==> src/rtl/ula_multiciclo_pkg.sv <==
// Shared encodings for the multicycle ULA: ALUOp/func codes, FSM states,
// internal operation set and the ALUOp/func decoder.
package ula_multiciclo_pkg;

  localparam logic [2:0] ALUOP_ADD   = 3'b000;
  localparam logic [2:0] ALUOP_SUB   = 3'b001;
  localparam logic [2:0] ALUOP_AND   = 3'b010;
  localparam logic [2:0] ALUOP_OR    = 3'b011;
  localparam logic [2:0] ALUOP_XOR   = 3'b100;
  localparam logic [2:0] ALUOP_SLT   = 3'b101;
  localparam logic [2:0] ALUOP_RTYPE = 3'b110;
  localparam logic [2:0] ALUOP_ADD2  = 3'b111;

  localparam logic [5:0] FUNC_ADD   = 6'b100000;
  localparam logic [5:0] FUNC_SUB   = 6'b100010;
  localparam logic [5:0] FUNC_AND   = 6'b100100;
  localparam logic [5:0] FUNC_OR    = 6'b100101;
  localparam logic [5:0] FUNC_XOR   = 6'b100110;
  localparam logic [5:0] FUNC_SLT   = 6'b101010;
  localparam logic [5:0] FUNC_MULTU = 6'b011001;
  localparam logic [5:0] FUNC_DIVU  = 6'b011011;
  localparam logic [5:0] FUNC_MFHI  = 6'b010000;
  localparam logic [5:0] FUNC_MFLO  = 6'b010010;

  typedef enum logic [2:0] {
    S_IDLE,
    S_EXEC,
    S_MUL,
    S_DIV,
    S_DONE
  } state_e;

  typedef enum logic [3:0] {
    OP_ADD,
    OP_SUB,
    OP_AND,
    OP_OR,
    OP_XOR,
    OP_SLT,
    OP_MULTU,
    OP_DIVU,
    OP_MFHI,
    OP_MFLO
  } op_e;

  // Unknown func codes and unlisted ALUOp values fall back to add.
  function automatic op_e decode_op(input logic [2:0] aluop, input logic [5:0] fn);
    op_e op;
    op = OP_ADD;
    case (aluop)
      ALUOP_ADD, ALUOP_ADD2: op = OP_ADD;
      ALUOP_SUB:             op = OP_SUB;
      ALUOP_AND:             op = OP_AND;
      ALUOP_OR:              op = OP_OR;
      ALUOP_XOR:             op = OP_XOR;
      ALUOP_SLT:             op = OP_SLT;
      ALUOP_RTYPE: begin
        case (fn)
          FUNC_SUB:   op = OP_SUB;
          FUNC_AND:   op = OP_AND;
          FUNC_OR:    op = OP_OR;
          FUNC_XOR:   op = OP_XOR;
          FUNC_SLT:   op = OP_SLT;
          FUNC_MULTU: op = OP_MULTU;
          FUNC_DIVU:  op = OP_DIVU;
          FUNC_MFHI:  op = OP_MFHI;
          FUNC_MFLO:  op = OP_MFLO;
          default:    op = OP_ADD;
        endcase
      end
      default: op = OP_ADD;
    endcase
    return op;
  endfunction

endpackage

==> src/rtl/ula_multiciclo_muldiv_iter.sv <==
// Iterative unsigned multiply / restoring divide, one bit per cycle.
// Loads on start, runs WIDTH iterations, then pulses done for one cycle
// with the final {hi_o, lo_o} held until the next start.
module ula_muldiv_iter #(
  parameter int WIDTH = 32
) (
  input  logic             clk,
  input  logic             reset,
  input  logic             start,
  input  logic             is_div,
  input  logic [WIDTH-1:0] a,
  input  logic [WIDTH-1:0] b,
  output logic             done,
  output logic [WIDTH-1:0] hi_o,
  output logic [WIDTH-1:0] lo_o
);

  localparam int CW = $clog2(WIDTH);

  logic [WIDTH-1:0] hi_q, lo_q, opd_q;
  logic [WIDTH-1:0] hi_d, lo_d;
  logic             div_q, run_q, done_q;
  logic [CW-1:0]    cnt_q;
  logic [WIDTH:0]   sum, shifted, diff;

  // One iteration step: shift-add for multu, trial subtract for divu.
  // Divide by zero needs no special case: every trial subtract succeeds,
  // giving an all-ones quotient and the dividend as remainder.
  always_comb begin
    sum     = {1'b0, hi_q} + {1'b0, opd_q};
    shifted = {hi_q, lo_q[WIDTH-1]};
    diff    = shifted - {1'b0, opd_q};
    hi_d    = hi_q;
    lo_d    = lo_q;
    if (div_q) begin
      if (!diff[WIDTH]) begin
        hi_d = diff[WIDTH-1:0];
        lo_d = {lo_q[WIDTH-2:0], 1'b1};
      end else begin
        hi_d = shifted[WIDTH-1:0];
        lo_d = {lo_q[WIDTH-2:0], 1'b0};
      end
    end else if (lo_q[0]) begin
      {hi_d, lo_d} = {sum, lo_q[WIDTH-1:1]};
    end else begin
      {hi_d, lo_d} = {1'b0, hi_q, lo_q[WIDTH-1:1]};
    end
  end

  // Operand load, iteration counter and completion pulse.
  always_ff @(posedge clk or posedge reset) begin
    if (reset) begin
      hi_q   <= '0;
      lo_q   <= '0;
      opd_q  <= '0;
      div_q  <= 1'b0;
      run_q  <= 1'b0;
      done_q <= 1'b0;
      cnt_q  <= '0;
    end else begin
      done_q <= 1'b0;
      if (start) begin
        hi_q  <= '0;
        lo_q  <= is_div ? a : b;
        opd_q <= is_div ? b : a;
        div_q <= is_div;
        run_q <= 1'b1;
        cnt_q <= '0;
      end else if (run_q) begin
        hi_q  <= hi_d;
        lo_q  <= lo_d;
        cnt_q <= cnt_q + CW'(1);
        if (cnt_q == CW'(WIDTH - 1)) begin
          run_q  <= 1'b0;
          done_q <= 1'b1;
        end
      end
    end
  end

  assign done = done_q;
  assign hi_o = hi_q;
  assign lo_o = lo_q;

endmodule

==> src/rtl/ula_multiciclo.sv <==
// Multicycle ULA for the EX stage: ALUOp/func decode, single-cycle ALU ops,
// iterative multu/divu with HI/LO, valid/ready on both sides.
module ula_multiciclo
  import ula_multiciclo_pkg::*;
#(
  parameter int WIDTH  = 32,
  parameter int OP_W   = 3,
  parameter int FUNC_W = 6
) (
  input  logic              clk,
  input  logic              reset,
  input  logic              in_valid,
  output logic              in_ready,
  input  logic [OP_W-1:0]   ALUOp,
  input  logic [FUNC_W-1:0] func,
  input  logic [WIDTH-1:0]  a,
  input  logic [WIDTH-1:0]  b,
  output logic              out_valid,
  input  logic              out_ready,
  output logic [WIDTH-1:0]  result,
  output logic              zero,
  output logic [WIDTH-1:0]  hi,
  output logic [WIDTH-1:0]  lo,
  output logic              busy
);

  state_e           state_q, state_d;
  op_e              op_q, op_in;
  logic [WIDTH-1:0] a_q, b_q, result_q, hi_q, lo_q, alu_res;
  logic             zero_q;
  logic             accept, md_start, md_is_div, md_done;
  logic [WIDTH-1:0] md_hi, md_lo;

  assign op_in     = decode_op(ALUOp[2:0], func[5:0]);
  assign accept    = in_valid && (state_q == S_IDLE);
  assign md_start  = accept && (op_in == OP_MULTU || op_in == OP_DIVU);
  assign md_is_div = (op_in == OP_DIVU);

  ula_muldiv_iter #(.WIDTH(WIDTH)) u_muldiv (
    .clk    (clk),
    .reset  (reset),
    .start  (md_start),
    .is_div (md_is_div),
    .a      (a),
    .b      (b),
    .done   (md_done),
    .hi_o   (md_hi),
    .lo_o   (md_lo)
  );

  // State register.
  always_ff @(posedge clk or posedge reset) begin
    if (reset) state_q <= S_IDLE;
    else       state_q <= state_d;
  end

  // Next-state logic.
  always_comb begin
    state_d = state_q;
    case (state_q)
      S_IDLE: if (accept) begin
        if (op_in == OP_MULTU)     state_d = S_MUL;
        else if (op_in == OP_DIVU) state_d = S_DIV;
        else                       state_d = S_EXEC;
      end
      S_EXEC:       state_d = S_DONE;
      S_MUL, S_DIV: if (md_done) state_d = S_DONE;
      S_DONE:       if (out_ready) state_d = S_IDLE;
      default:      state_d = S_IDLE;
    endcase
  end

  // Single-cycle ALU on the captured operands; mfhi/mflo read HI/LO, which
  // cannot change between accept and EXEC.
  always_comb begin
    alu_res = '0;
    case (op_q)
      OP_ADD:  alu_res = a_q + b_q;
      OP_SUB:  alu_res = a_q - b_q;
      OP_AND:  alu_res = a_q & b_q;
      OP_OR:   alu_res = a_q | b_q;
      OP_XOR:  alu_res = a_q ^ b_q;
      OP_SLT:  alu_res = {{(WIDTH-1){1'b0}}, ($signed(a_q) < $signed(b_q))};
      OP_MFHI: alu_res = hi_q;
      OP_MFLO: alu_res = lo_q;
      default: alu_res = '0;
    endcase
  end

  // Operand capture on accept; result/zero/HI/LO update on entry to DONE.
  always_ff @(posedge clk or posedge reset) begin
    if (reset) begin
      op_q     <= OP_ADD;
      a_q      <= '0;
      b_q      <= '0;
      result_q <= '0;
      zero_q   <= 1'b1;
      hi_q     <= '0;
      lo_q     <= '0;
    end else begin
      if (accept) begin
        op_q <= op_in;
        a_q  <= a;
        b_q  <= b;
      end
      if (state_q == S_EXEC) begin
        result_q <= alu_res;
        zero_q   <= (alu_res == '0);
      end
      if ((state_q == S_MUL || state_q == S_DIV) && md_done) begin
        hi_q     <= md_hi;
        lo_q     <= md_lo;
        result_q <= md_lo;
        zero_q   <= (md_lo == '0);
      end
    end
  end

  assign in_ready  = (state_q == S_IDLE);
  assign out_valid = (state_q == S_DONE);
  assign busy      = (state_q == S_EXEC) || (state_q == S_MUL) || (state_q == S_DIV);
  assign result    = result_q;
  assign zero      = zero_q;
  assign hi        = hi_q;
  assign lo        = lo_q;

endmodule

==> config.mk <==
export PLATFORM = ihp-sg13g2
export DESIGN_NAME = ula_multiciclo
export DESIGN_NICKNAME = d
export VERILOG_FILES = /design/src/rtl/ula_multiciclo_pkg.sv /design/src/rtl/ula_multiciclo_muldiv_iter.sv /design/src/rtl/ula_multiciclo.sv
export SDC_FILE = /design/constraint.sdc
export NUM_CORES = 1
export LEC_CHECK = 0
export BUFFER_PORTS_ARGS = -buffer_cell sg13g2_buf_2
export CAP_MARGIN = 10
export CORE_UTILIZATION = 40
export DETAILED_ROUTE_END_ITERATION = 7
export PLACE_DENSITY = 0.54
export SETUP_SLACK_MARGIN = 0.02
export SYNTH_ARGS = -nofsm -noshare
export SYNTH_HDL_FRONTEND = slang
export SYNTH_SLANG_ARGS = --single-unit
==> constraint.sdc <==
create_clock -name clk -period 8.1 [get_ports clk]
set_input_delay 1.215 -clock clk [delete_from_list [all_inputs] [get_ports clk]]
set_output_delay 1.215 -clock clk [all_outputs]
set_load 0.02 [all_outputs]
==> ihp-sg13g2_excerpts/config.mk <==
# Excerpt of ihp-sg13g2/config.mk
# A value set with ?= is a default, which the design's own settings replace.
export DONT_USE_CELLS += \
sg13g2_lgcp_1 \
sg13g2_sighold \
sg13g2_slgcp_1 \
sg13g2_dfrbp_2
export IO_PLACER_V ?= Metal2
export IO_PLACER_H ?= Metal3
export CORE_MARGIN ?= 17.5
export PLACE_DENSITY ?= 0.65
export MIN_ROUTING_LAYER    ?= Metal2
export MAX_ROUTING_LAYER    ?= Metal5
==> ihp-sg13g2_excerpts/tech.lef <==
# Excerpt of ihp-sg13g2/lef/sg13g2_tech.lef
LAYER Metal2
  TYPE ROUTING ;
  DIRECTION VERTICAL ;
  PITCH 0.48 ;
  WIDTH 0.20 ;
END Metal2
LAYER Metal3
  TYPE ROUTING ;
  DIRECTION HORIZONTAL ;
  PITCH 0.42 ;
  WIDTH 0.20 ;
END Metal3
LAYER Metal4
  TYPE ROUTING ;
  DIRECTION VERTICAL ;
  PITCH 0.48 ;
  WIDTH 0.20 ;
END Metal4
LAYER Metal5
  TYPE ROUTING ;
  DIRECTION HORIZONTAL ;
  PITCH 0.42 ;
  WIDTH 0.20 ;
END Metal5
# Excerpt of ihp-sg13g2/lef/sg13g2_stdcell.lef
SITE CoreSite
  CLASS CORE ;
  SIZE 0.48 BY 3.78 ;
END CoreSite
==> ihp-sg13g2_excerpts/setRC.tcl <==
# Excerpt of ihp-sg13g2/setRC.tcl
# kohm/um and pF/um, for estimates until the routed wires are extracted.
set_layer_rc -layer Metal2 -resistance 2.53519E-03 -capacitance 1.69121E-04
set_layer_rc -layer Metal3 -resistance 1.54329E-03 -capacitance 1.82832E-04
set_layer_rc -layer Metal4 -resistance 6.31424E-04 -capacitance 1.66454E-04
set_layer_rc -layer Metal5 -resistance 6.84051E-04 -capacitance 8.57431E-05
set_wire_rc -signal -resistance 2.07259E-03 -capacitance 1.73072E-04
set_wire_rc -clock -resistance 2.48603E-03 -capacitance 1.44812E-04
==> ihp-sg13g2_excerpts/cells.lib <==
/* Excerpt of the cell library that the flow read, with its values unchanged. Cells: for some kinds
   of gate, the type with the most total area after synthesis (run 1). Some cells of the worst setup
   path after layout (run 1) are included. Delay tables are given for some arcs of that path.
   Further tables are examples, with their first few index points only. Everything else is left out.
   */
/* ihp-sg13g2/lib/sg13g2_stdcell_typ_1p20V_25C.lib */
library (sg13g2_stdcell_typ_1p20V_25C) {
  delay_model : table_lookup;
  capacitive_load_unit (1,pf);
  leakage_power_unit : "1pW";
  time_unit : "1ns";
  voltage_unit : "1V";
  nom_temperature : 25;
  nom_voltage : 1.2;
  operating_conditions (sg13g2_stdcell_typ_1p20V_25C) {
    process : 1;
    temperature : 25;
    voltage : 1.2;
  }
  lu_table_template (TIMING_DELAY_7x7ds1) {
    variable_1 : input_net_transition;
    variable_2 : total_output_net_capacitance;
  }
  power_lut_template (passive_POWER_7x1ds1) {
    variable_1 : input_transition_time;
  }
  cell (sg13g2_dfrbpq_1) {
    area : 48.9888;
    cell_leakage_power : 510.516;
    pin (Q) {
      direction : "output";
      function : "IQ";
      max_capacitance : 0.3;
      timing () {
        related_pin : "CLK";
        timing_sense : non_unate;
        timing_type : rising_edge;
        cell_rise (TIMING_DELAY_7x7ds1) {
          index_1 ("0.0186, 0.0966, 0.174, 0.3294, 0.6408, 1.263, 2.5074");
          index_2 ("0.001, 0.0234, 0.039, 0.0648, 0.108, 0.18, 0.3");
          values ( \
            "0.156312, 0.221556, 0.264872, 0.336742, 0.456284, 0.655461, 0.98727", \
            "0.193883, 0.259702, 0.303134, 0.374646, 0.494267, 0.693571, 1.02603", \
            "0.219552, 0.28525, 0.328671, 0.400172, 0.519756, 0.718981, 1.05283", \
            "0.258003, 0.323679, 0.367198, 0.438686, 0.558207, 0.75734, 1.0894", \
            "0.313349, 0.378983, 0.422406, 0.494019, 0.613563, 0.812697, 1.14462", \
            "0.389671, 0.455303, 0.498808, 0.570266, 0.689911, 0.889149, 1.22102", \
            "0.492522, 0.55849, 0.601935, 0.673454, 0.793027, 0.992345, 1.32417" \
          );
        }
      }
    }
    pin (CLK) {
      direction : "input";
      capacitance : 0.00276968;
      internal_power () {
        rise_power (passive_POWER_7x1ds1) {
          index_1 ("0.0186, 0.0966, 0.174");
          values ( \
            "0.0110468, 0.0106605, 0.0106869" \
          );
        }
      }
    }
    pin (D) {
      direction : "input";
      capacitance : 0.00141962;
    }
    pin (RESET_B) {
      direction : "input";
      capacitance : 0.00508666;
    }
    ff (IQ,IQN) {
      clear : "RESET_B'";
      clocked_on : "CLK";
      next_state : "D";
    }
  }
  cell (sg13g2_mux2_1) {
    area : 18.144;
    cell_leakage_power : 246.339;
    pin (X) {
      direction : "output";
      function : "(!S*A0)+(S*A1)";
      max_capacitance : 0.3;
    }
    pin (A0) {
      direction : "input";
      capacitance : 0.00278055;
    }
    pin (A1) {
      direction : "input";
      capacitance : 0.00288461;
    }
    pin (S) {
      direction : "input";
      capacitance : 0.00505031;
    }
  }
  cell (sg13g2_nand2_1) {
    area : 7.2576;
    cell_leakage_power : 81.2456;
    pin (Y) {
      direction : "output";
      function : "!(A*B)";
      max_capacitance : 0.3;
    }
    pin (A) {
      direction : "input";
      capacitance : 0.00288593;
    }
    pin (B) {
      direction : "input";
      capacitance : 0.00297812;
    }
  }
  cell (sg13g2_o21ai_1) {
    area : 9.072;
    cell_leakage_power : 126.64;
    pin (Y) {
      direction : "output";
      function : "!((A1+A2)*B1)";
      max_capacitance : 0.3;
      timing () {
        related_pin : "A2";
        timing_sense : negative_unate;
        timing_type : combinational;
        cell_fall (TIMING_DELAY_7x7ds1) {
          index_1 ("0.0186, 0.0966, 0.174, 0.3294, 0.6408, 1.263, 2.5074");
          index_2 ("0.001, 0.0234, 0.039, 0.0648, 0.108, 0.18, 0.3");
          values ( \
            "0.0393224, 0.133673, 0.19786, 0.304057, 0.481726, 0.777599, 1.27088", \
            "0.0625656, 0.168741, 0.233757, 0.340186, 0.518086, 0.81456, 1.30742", \
            "0.0752713, 0.197652, 0.26575, 0.373535, 0.551716, 0.848064, 1.34173", \
            "0.0903018, 0.244209, 0.320506, 0.435625, 0.617644, 0.914489, 1.40805", \
            "0.105905, 0.314431, 0.408094, 0.540585, 0.739224, 1.04678, 1.54334", \
            "0.119384, 0.412472, 0.536391, 0.703169, 0.938571, 1.28172, 1.80436", \
            "0.127418, 0.532428, 0.707497, 0.935265, 1.23622, 1.65535, 2.25106" \
          );
        }
      }
    }
    pin (A1) {
      direction : "input";
      capacitance : 0.00337155;
    }
    pin (A2) {
      direction : "input";
      capacitance : 0.0033406;
    }
    pin (B1) {
      direction : "input";
      capacitance : 0.00320963;
    }
  }
}
Use of the excerpt's cells after synthesis (run 1)
instances and area
  cell                           count  area (um^2)
  dfrbpq_1                       272    13325.0
  o21ai_1                        371    3365.7
  mux2_1                         171    3102.6
  nand2_1                        359    2605.5
  types not in the excerpt (31)  1832   17655.2
  all cells                      3005   40054.0

Cell delays on the worst setup path of the routed design (run 1)
Loads are pin plus wire capacitance. Wire resistance can move a delay away from a plain table lookup.

start of the path
  path type = reg-to-reg
  launch clock arrival = 0.2833 ns

arc by arc
  cell      pins    edges       wire delay to the input (ns)  input transition (ns)  load capacitance (pF)  cell delay (ns)
  dfrbpq_1  CLK->Q  rise->rise  0.0000                        0.0248                 0.0178                 0.2082
  xnor2_1   B->Y    rise->rise  0.0001                        0.0800                 0.0253                 0.2196
  nand4_1   C->Y    rise->fall  0.0002                        0.2309                 0.0035                 0.1543
  or3_1     C->X    fall->fall  0.0000                        0.0934                 0.0297                 0.2304
  a221oi_1  A1->Y   fall->rise  0.0005                        0.1109                 0.0300                 0.3994
  o21ai_1   A1->Y   rise->fall  0.0011                        0.4254                 0.0239                 0.2793
  a22oi_1   A1->Y   fall->rise  0.0009                        0.2007                 0.0265                 0.2730
  a22oi_1   A1->Y   rise->fall  0.0003                        0.2503                 0.0040                 0.1287
  a221oi_1  C1->Y   fall->rise  0.0000                        0.0877                 0.0200                 0.2303
  o21ai_1   A1->Y   rise->fall  0.0003                        0.3054                 0.0419                 0.3336
  o21ai_1   A1->Y   fall->rise  0.0008                        0.2766                 0.0052                 0.1659
  o21ai_1   A2->Y   rise->fall  0.0000                        0.1117                 0.0167                 0.1415
  a21o_1    A2->X   fall->fall  0.0003                        0.1337                 0.0067                 0.1590
  a221oi_1  B2->Y   fall->rise  0.0001                        0.0381                 0.0106                 0.2005
  and4_1    A->X    rise->rise  0.0001                        0.1938                 0.0051                 0.1885
  a221oi_1  B2->Y   rise->fall  0.0000                        0.0491                 0.0017                 0.0648

at the end point
  arrival time = 3.6651 ns
  data required time = 8.2473 ns
  setup slack = 4.5822 ns

==> results.json, run 1 <==
{
  "antenna_found_initial": 0,
  "place_hpwl_um": 93600,
  "power_density_mw_per_mm2": 218,
  "remaining_drc_errors": 0,
  "grt_pass1_vias": 21500,
  "finalMaxSlewViolations": 0,
  "tns_ns": 0,
  "yosysTopAreaCellShare_pct": 33.3,
  "synthesis.area_mm2": 0.0401,
  "dieHeight_um": 351,
  "max-vdd-ir-drop_uv": 5930,
  "port_buffers": 176,
  "cpMaxStageDelayCell": "a221oi_1",
  "ant_nets": 0,
  "cp_data_required_time_ns": 8.25,
  "synth_cells": 3005,
  "fillers": 6275,
  "hold-worst-slack_ns": 0.280,
  "cp_cell_sequence": "xnor2_1 > nand4_1 > or3_1 > a221oi_1 > o21ai_1 > a22oi_1 > a22oi_1 > a221oi_1 > o21ai_1 > o21ai_1 > o21ai_1 > a21o_1 > a221oi_1 > and4_1 > a221oi_1",
  "die_w_um": 351,
  "synth_common_cells": "o21ai_1 (371), nand2_1 (359), buf_1 (323), dfrbpq_1 (272), nor2_1 (219)",
  "cts_made_buffers": 43,
  "cts-root-buf": "buf_16",
  "postCtsSetupRepairBufs": 0,
  "drive_gt1_share_pct": 7.55,
  "clk_latency_ns": 0.29,
  "ys_ff_latch": 272,
  "ys_seq_area_share_pct": 33.3,
  "grt_max_degree": 9,
  "r2r_cells": 15,
  "track_usage_pct": 11.9,
  "place_congestion": 0.525,
  "worstSetupStartpoint": "a_q[5]",
  "grt_pass1_wl_um": 167000,
  "io_pins": 177,
  "endpoint": "zero",
  "setup_viol": 0,
  "initial_core_util_pct": 40.4,
  "timing.rr.start": "a_q[5]",
  "ctsResizeCount": 0,
  "dieArea_mm2": 0.124,
  "min_period_ns": 3.52,
  "path_max_fanout": 8,
  "yosysWarningCount": 1,
  "viasPerCell": 7.07,
  "drtIter0Drc": 1696,
  "area_growth_pct": 7.05,
  "ctsHtreeMaxLevel": 3,
  "min_path_type": "flip-flop to flip-flop",
  "r2r_end": "zero",
  "maxClockFrequency_ghz": 0.284,
  "tritoncts": "done",
  "postSynthAreaPerCell_um2": 13.3,
  "yosys.cell_count.top_type": "o21ai_1",
  "clockBufferDepth": 3,
  "outcome": "finished clean",
  "final-hold-violation-count": 0,
  "synth_area_leaders": "dfrbpq_1 (33%), o21ai_1 (8.4%), mux2_1 (7.7%)",
  "relSlewSlack_pct": 64.1,
  "grt_overflow_total": 0,
  "clock_sinks": 272,
  "rsz0062_at_grt": "false",
  "diodes": 0,
  "ys.flop_type": "dfrbpq_1",
  "nets": 3210,
  "synthesis.nets": 3082,
  "drv_fanout": 0,
  "core_mm2": 0.0991,
  "holdBufCountCts": 0,
  "critical_path_class": "flip-flop to flip-flop",
  "clk_pin_slew_ns": 0.03,
  "placementRows": 83,
  "max_slew.worst_pin.slew_ns": 0.899,
  "first_pass_iters": 5,
  "p_leak_nw": 3710,
  "synth_cell_types": 35,
  "n_tap_cell": 0,
  "arrival_ns": 3.67,
  "start_kind": "flip-flop",
  "slowest_delay_ns": 0.40,
  "maxCapViolCount": 0,
  "rrSetupSlack_ns": 4.58,
  "synth_top_area_cell": "dfrbpq_1",
  "min_period_over_period_pct": 43.4,
  "wl_um": 115000,
  "wl_per_cell_um": 36.7,
  "cp-end-kind": "flip-flop",
  "vias": 22200,
  "finalClockSkew_ns": 0.0107
}
## area by class of cell
type | count | area (um2) | area share (%)
Sequential cell | 272 | 13300 | 31.1
Multi-Input combinational cell | 2245 | 23100 | 53.8
Clock buffer | 49 | 2220 | 5.18
Inverter | 105 | 575 | 1.34
Timing Repair Buffer | 466 | 3700 | 8.63
## kinds of logic after synthesis
group                     Yosys count  share of synthesized area [%]
AOI/OAI and AO/OA                 773                           19.5
and+or+nand+nor                  1149                           24.8
xor gates and xnor gates          152                           5.51
DFF                               272                           33.3
buffers and inverters             488                           9.18
muxes                             171                           7.75
## routing by layer
metal | wire [um] | GRT usage, % | vias to the layer above | share of wire (%)
Metal1 | - | - | 10800 | -
Metal2 | 50000 | 25.5 | 10500 | 43
Metal3 | 58700 | 21.9 | 895 | 51
Metal4 | 6150 | 0.409 | 51 | 5.3
Metal5 | 448 | 0 | - | 0.39
## how the worst min path moves through the flow
stage,start,endpoint,depth (start not counted)
after floorplan,state_q[0],state_q[0],2
after global placement,result[20],result[20],2
after detailed placement,result[18],result[18],2
after CTS,result[18],result[18],2
after global routing,result[25],result[25],2
final,result[18],result[18],2
## critical path: cells and delay by family, from the launching register on
| family | cells | cell delay [ns] |
|---|---|---|
| DFF | 1 | 0.21 |
| and+or+nand+nor | 3 | 0.57 |
| AOI/OAI and AO/OA | 11 | 2.37 |
| xor gates and xnor gates | 1 | 0.22 |
## metrics by stage
step                      setup slack (ns)  cells  cell area, um2  utilization (%)  power [mW]
final                                 4.58   3137           42900             43.3        9.33
after global routing                  4.22   3137           42900             43.3        9.94
after CTS                             4.60   3137           42900             43.3        9.25
after detailed placement              4.63   3088           40700             41.0        7.88
after global placement                4.68   3088           40700             41.0        7.83
after floorplan                       2.09   3005           40100                -        6.71
## sequential cells by signal, summed over array words and instances, names as in the netlist, 3 cells and up
signal,count
b_q,32
lo,32
hi,32
op_q,4
u_muldiv.hi_o,32
a_q,32
u_muldiv.lo_o,32
state_q,3
result,32
u_muldiv.opd_q,32
u_muldiv.cnt_q,5
## placed cells by master, fill, tap and decap left out
| cell type | count |
|---|---|
| nor4_2 | 2 |
| and4_1 | 19 |
| or3_1 | 17 |
| a21oi_2 | 3 |
| and3_1 | 18 |
| or2_1 | 27 |
| a21oi_1 | 188 |
| nand2b_2 | 1 |
| nor3_2 | 4 |
| a22oi_1 | 67 |
| nand3b_1 | 20 |
| buf_2 | 176 |
| nor2_1 | 219 |
| inv_2 | 2 |
| nand2_1 | 359 |
| nand4_1 | 49 |
| nand2b_1 | 74 |
| nor3_1 | 60 |
| xnor2_1 | 96 |
| nor2b_1 | 62 |
| dfrbpq_1 | 272 |
| nor4_1 | 39 |
| o21ai_1 | 371 |
| or4_1 | 6 |
| a221oi_1 | 79 |
| mux2_1 | 171 |
| and2_1 | 82 |
| xor2_1 | 56 |
| buf_1 | 290 |
| a21o_1 | 65 |
| inv_1 | 103 |
| buf_16 | 49 |
| nand3_1 | 91 |
## where the power goes
part	switching (mW)	internal, mW
sequential	0.474	2.53
combinational	3.07	1.91
clock	0.460	0.880
total	4.01	5.32
No activity file was read; power rests on OpenSTA's default activity.
==> run 2, diff against run 1 <==
==> constraint.sdc (replaced) <==
create_clock -name clk -period 3.65 [get_ports clk]
set_input_delay 0.5475 -clock clk [delete_from_list [all_inputs] [get_ports clk]]
set_output_delay 0.5475 -clock clk [all_outputs]
set_load 0.02 [all_outputs]
==> results.json, run 2 (synthesis gave the netlist of run 1 again) <==
{
  "ant_nets": 0,
  "clk_pin_slew_ns": 0.03,
  "cp-end-kind": "flip-flop",
  "holdBufCountCts": 0,
  "fillers": 6215,
  "cts-root-buf": "buf_16",
  "cp_cell_sequence": "xnor2_1 > nand4_1 > or3_1 > a221oi_1 > o21ai_1 > a22oi_1 > a22oi_1 > a221oi_1 > nor2_1 > nor4_1 > mux2_1 > a21o_1 > nor4_1 > and4_1 > a221oi_1",
  "grt_overflow_total": 0,
  "ctsResizeCount": 0,
  "max_slew.worst_pin.slew_ns": 0.592,
  "area_growth_pct": 7.68,
  "final_cell_mix": "o21ai_1 (371), nand2_1 (359), buf_1 (303), dfrbpq_1 (272), nor2_1 (219)",
  "power_mw": 20.7,
  "wl_per_cell_um": 35.8,
  "p_leak_nw": 3700,
  "power_density_mw_per_mm2": 480,
  "drv_fanout": 0,
  "critical_path_class": "flip-flop to flip-flop",
  "viasPerCell": 6.98,
  "path_max_fanout": 6,
  "drive_gt1_share_pct": 8.02,
  "grt_pass1_wl_um": 165000,
  "placementRows": 83,
  "remaining_drc_errors": 0,
  "finalMaxSlewViolations": 0,
  "maxCapViolCount": 0,
  "dieHeight_um": 351,
  "track_usage_pct": 11.7,
  "first_pass_iters": 7,
  "core_mm2": 0.0991,
  "place_congestion": 0.531,
  "dieArea_mm2": 0.124,
  "place_hpwl_um": 92900,
  "multi_input_area_mm2": 0.0231,
  "grt_pass1_vias": 21700,
  "clk_latency_ns": 0.28,
  "arrival_ns": 3.43,
  "holdPathStages": 2,
  "finalClockSkew_ns": 0.0122,
  "min_path_type": "flip-flop to flip-flop",
  "mostFrequentLayoutCell": "o21ai_1",
  "nets": 3239,
  "max-vdd-ir-drop_uv": 9190,
  "postCtsSetupRepairBufs": 0,
  "n_tap_cell": 0,
  "io_pins": 177,
  "outcome": "finished clean",
  "cpMaxStageDelayCell": "a221oi_1",
  "setup_viol": 0,
  "r2r_cells": 15,
  "cp_data_required_time_ns": 3.80,
  "start_kind": "flip-flop",
  "wl_um": 113000,
  "maxClockFrequency_ghz": 0.304,
  "grt_max_degree": 9,
  "drtIter0Drc": 1738,
  "relSlewSlack_pct": 76.4,
  "slowest_delay_ns": 0.30,
  "ff_latch_area_mm2": 0.0133,
  "clock_sinks": 272,
  "ctsHtreeMaxLevel": 3,
  "rsz0062_at_grt": "false",
  "tritoncts": "done",
  "clockBufferDepth": 3,
  "diodes": 0,
  "min_period_over_period_pct": 90.0,
  "worst_path_most_repeated_cell": "a221oi_1",
  "final-hold-violation-count": 0,
  "tns_ns": 0,
  "antenna_found_initial": 0,
  "vias": 22100,
  "port_buffers": 176,
  "initial_core_util_pct": 40.4,
  "die_w_um": 351,
  "cts_made_buffers": 43,
  "min_period_ns": 3.29
}
run 2: per-layer routing:
layer | vias to the layer above | track usage, % | wire length [um]
Metal1 | 10800 | - | -
Metal2 | 10400 | 25.7 | 51200
Metal3 | 810 | 20.9 | 56300
Metal4 | 33 | 0.307 | 5440
Metal5 | - | 0.0418 | 381
run 2: worst max-delay path: cells and delay by family, from the launching register on:
kind	cells	cell delay, ns
XOR/XNOR	1	0.23
AND/OR/NAND/NOR	6	1.10
AO/OA/AOI/OAI	7	1.39
multiplexers	1	0.21
flip-flops	1	0.21
run 2: area by class of cell:
type / instances / area share, %
timing repair buffer: 495 / 9.16
inverter: 105 / 1.34
sequential: 272 / 30.9
clock buffer: 49 / 5.15
multi-input combinational: 2245 / 53.5
run 2: power by group:
part / switching, mW / internal (mW)
Combinational: 6.86 / 4.29
Clock: 0.994 / 1.95
Sequential: 0.997 / 5.62
run 2: worst paths after layout:
kind	to	startpoint	slack, ns
min in group asynchronous	u_muldiv.hi_o[0]	reset	0.74
max	zero	a_q[5]	0.36
min reg2reg	result[17]	result[17]	0.28
max in group asynchronous	u_muldiv.lo_o[21]	reset	1.99
min	result[17]	result[17]	0.28
max reg2reg	zero	a_q[5]	0.36
run 2: stage by stage:
stage                     hold WS, ns  std cells  area, um2  util (%)  worst slack [ns]
final                           0.277       3166      43100      43.5             0.364
after global routing            0.295       3166      43100      43.5            0.0583
after CTS                       0.282       3165      43100      43.5             0.325
after detailed placement        0.275       3116      40900      41.3             0.353
after global placement          0.271       3116      40900      41.3             0.460
after floorplan                 0.274       3005      40100         -             0.572
==> run 3, diff against run 2 <==
--- a/config.mk
+++ b/config.mk
@@ -7,9 +7,11 @@
 export LEC_CHECK = 0
 export BUFFER_PORTS_ARGS = -buffer_cell sg13g2_buf_2
 export CAP_MARGIN = 10
+export CELL_PAD_IN_SITES_DETAIL_PLACEMENT = 1
+export CELL_PAD_IN_SITES_GLOBAL_PLACEMENT = 1
 export CORE_UTILIZATION = 40
 export DETAILED_ROUTE_END_ITERATION = 7
-export PLACE_DENSITY = 0.54
+export PLACE_DENSITY = 0.67
 export SETUP_SLACK_MARGIN = 0.02
 export SYNTH_ARGS = -nofsm -noshare
 export SYNTH_HDL_FRONTEND = slang
==> results.json, run 3 (synthesis gave the netlist of run 1 again) <==
{
  "first_pass_iters": 5,
  "cts-root-buf": "buf_16",
  "drtIter0Drc": 1327,
  "drv_fanout": 0,
  "ff_latch_area_mm2": 0.0133,
  "cp_data_required_time_ns": 3.79,
  "grt_pass1_vias": 22600,
  "drive_gt1_share_pct": 8.08,
  "maxCapViolCount": 0,
  "intPower_mw": 11.9,
  "setup_viol": 0,
  "dieArea_mm2": 0.124,
  "place_congestion": 0.548,
  "power_density_mw_per_mm2": 486,
  "combinationalPowerShare_pct": 54.1,
  "clk_latency_ns": 0.28,
  "grt_overflow_total": 0,
  "nets": 3227,
  "cp_num_buf_inv": 1,
  "max-vdd-ir-drop_uv": 7840,
  "tritoncts": "done",
  "worstHoldStart": "result[16]",
  "dp_worst_setup_slack_ns": 0.217,
  "arrival_ns": 3.46,
  "dieHeight_um": 351,
  "cp_cell_sequence": "buf_1 > and2_1 > a221oi_1 > a221oi_1 > or3_1 > a21oi_2 > a221oi_1 > xnor2_1 > a221oi_1 > and3_1 > nand4_1 > nor4_1 > nand3_1 > nor4_1 > and4_1 > a221oi_1",
  "tns_ns": 0,
  "placementRows": 83,
  "rsz0062_at_grt": "false",
  "clockPowerShare_pct": 14.1,
  "die_w_um": 351,
  "antenna_found_initial": 0,
  "finalMaxSlewViolations": 0,
  "fillers": 7177,
  "cp-end-kind": "flip-flop",
  "critical_path_class": "flip-flop to flip-flop",
  "relSlewSlack_pct": 63.2,
  "min_path_type": "flip-flop to flip-flop",
  "cts_made_buffers": 43,
  "mostFrequentLayoutCell": "o21ai_1",
  "p_leak_nw": 3420,
  "port_buffers": 176,
  "multi_input_area_mm2": 0.0231,
  "grt_max_degree": 9,
  "vias": 22100,
  "diodes": 0,
  "start_kind": "flip-flop",
  "io_pins": 177,
  "sw_frac_of_total_pct": 43.3,
  "min_period_over_period_pct": 91.0,
  "track_usage_pct": 12.4,
  "grt_pass1_wl_um": 176000,
  "place_hpwl_um": 98000,
  "worst_path_most_repeated_cell": "a221oi_1",
  "path_max_fanout": 8,
  "clk_pin_slew_ns": 0.03,
  "slowest_delay_ns": 0.38,
  "clockBufferDepth": 3,
  "final-hold-violation-count": 0,
  "ant_nets": 0,
  "path_delay_family": "simple AND/OR/NAND/NOR gates",
  "maxClockFrequency_ghz": 0.301,
  "wl_per_cell_um": 38.0,
  "outcome": "finished clean",
  "sequentialPowerShare_pct": 31.8,
  "initial_core_util_pct": 40.4,
  "cpMaxStageDelayCell": "a221oi_1",
  "final_cell_mix": "o21ai_1 (371), nand2_1 (359), buf_1 (290), dfrbpq_1 (272), nor2_1 (219)",
  "remaining_drc_errors": 0,
  "ctsHtreeMaxLevel": 3,
  "min_period_ns": 3.32,
  "max_slew.worst_pin.slew_ns": 0.922,
  "power_switching_mw": 9.06,
  "clock_sinks": 272,
  "wl_um": 120000,
  "worstSetupStartpoint": "a_q[0]",
  "worst_slack_ns": 0.329,
  "area_growth_pct": 7.48,
  "n_tap_cell": 0,
  "viasPerCell": 7.00,
  "holdBufCountCts": 0,
  "finalClockSkew_ns": 0.00937,
  "timing.rr.start": "a_q[0]",
  "core_mm2": 0.0991
}
-- run 3: cell types whose count changed in the layout (fill, tap and decap cells not counted) --
| cell | delta |
|---|---|
| buf_4 | +1 |
| buf_1 | -13 |
-- run 3: area by class of cell --
type                            instances  share of cell area, %
Clock buffer                           49                   5.16
Inverter                              105                   1.34
Multi-Input combinational cell       2245                   53.6
Sequential cell                       272                   31.0
Timing Repair Buffer                  483                   8.99
-- run 3: path summary, 6_finish.rpt --
| kind | slack [ns] | to | cells after the start |
|---|---|---|---|
| min reg2reg | 0.28 | result[16] | 2 |
| min | 0.28 | result[16] | 2 |
| max reg2reg | 0.33 | zero | 16 |
| max in group asynchronous | 1.95 | result[27] | 6 |
| max | 0.33 | zero | 16 |
| min in group asynchronous | 0.67 | hi[7] | 2 |
-- run 3: repair_timing --
action,CTS,global route
gates resized for setup,0,0
endpoints found under the setup margin,0,3
setup buffers,0,2
-- run 3: per-layer routing --
layer   vias to the layer above  wire length, um  track usage [%]
Metal1                    10800                -                -
Metal2                    10600            57400             28.4
Metal3                      615            57700             21.4
Metal4                       17             4500            0.460
Metal5                        -              254           0.0613
-- run 3: power groups by stage --
stage | Sequential [mW] | Clock, mW | Combinational [mW]
final | 6.66 | 2.95 | 11.3
after global placement | 6.65 | 0 | 10.8
after floorplan | 5.95 | 0 | 8.91
after CTS | 6.67 | 2.96 | 11.1
after detailed placement | 6.69 | 0 | 11.1
after global routing | 6.81 | 3.08 | 12.4
-- run 3: worst reg2reg max path: stages, from the launching register on --
cell,delay [ns]
dfrbpq_1,0.17
buf_1,0.15
and2_1,0.17
a221oi_1,0.10
a221oi_1,0.38
or3_1,0.32
a21oi_2,0.19
a221oi_1,0.26
xnor2_1,0.10
a221oi_1,0.24
and3_1,0.18
nand4_1,0.13
nor4_1,0.21
nand3_1,0.13
nor4_1,0.17
and4_1,0.21
a221oi_1,0.07
-- run 3: stage by stage --
| step | utilization [%] | hold slack (ns) | cells | power (mW) | area (um2) |
|---|---|---|---|---|---|
| final | 43.4 | 0.284 | 3154 | 20.9 | 43100 |
| after detailed placement | 41.2 | 0.276 | 3103 | 17.7 | 40800 |
| after floorplan | - | 0.274 | 3005 | 14.9 | 40100 |
| after global routing | 43.4 | 0.300 | 3154 | 22.3 | 43100 |
| after CTS | 43.4 | 0.287 | 3152 | 20.8 | 43000 |
| after global placement | 41.2 | 0.271 | 3103 | 17.4 | 40800 |
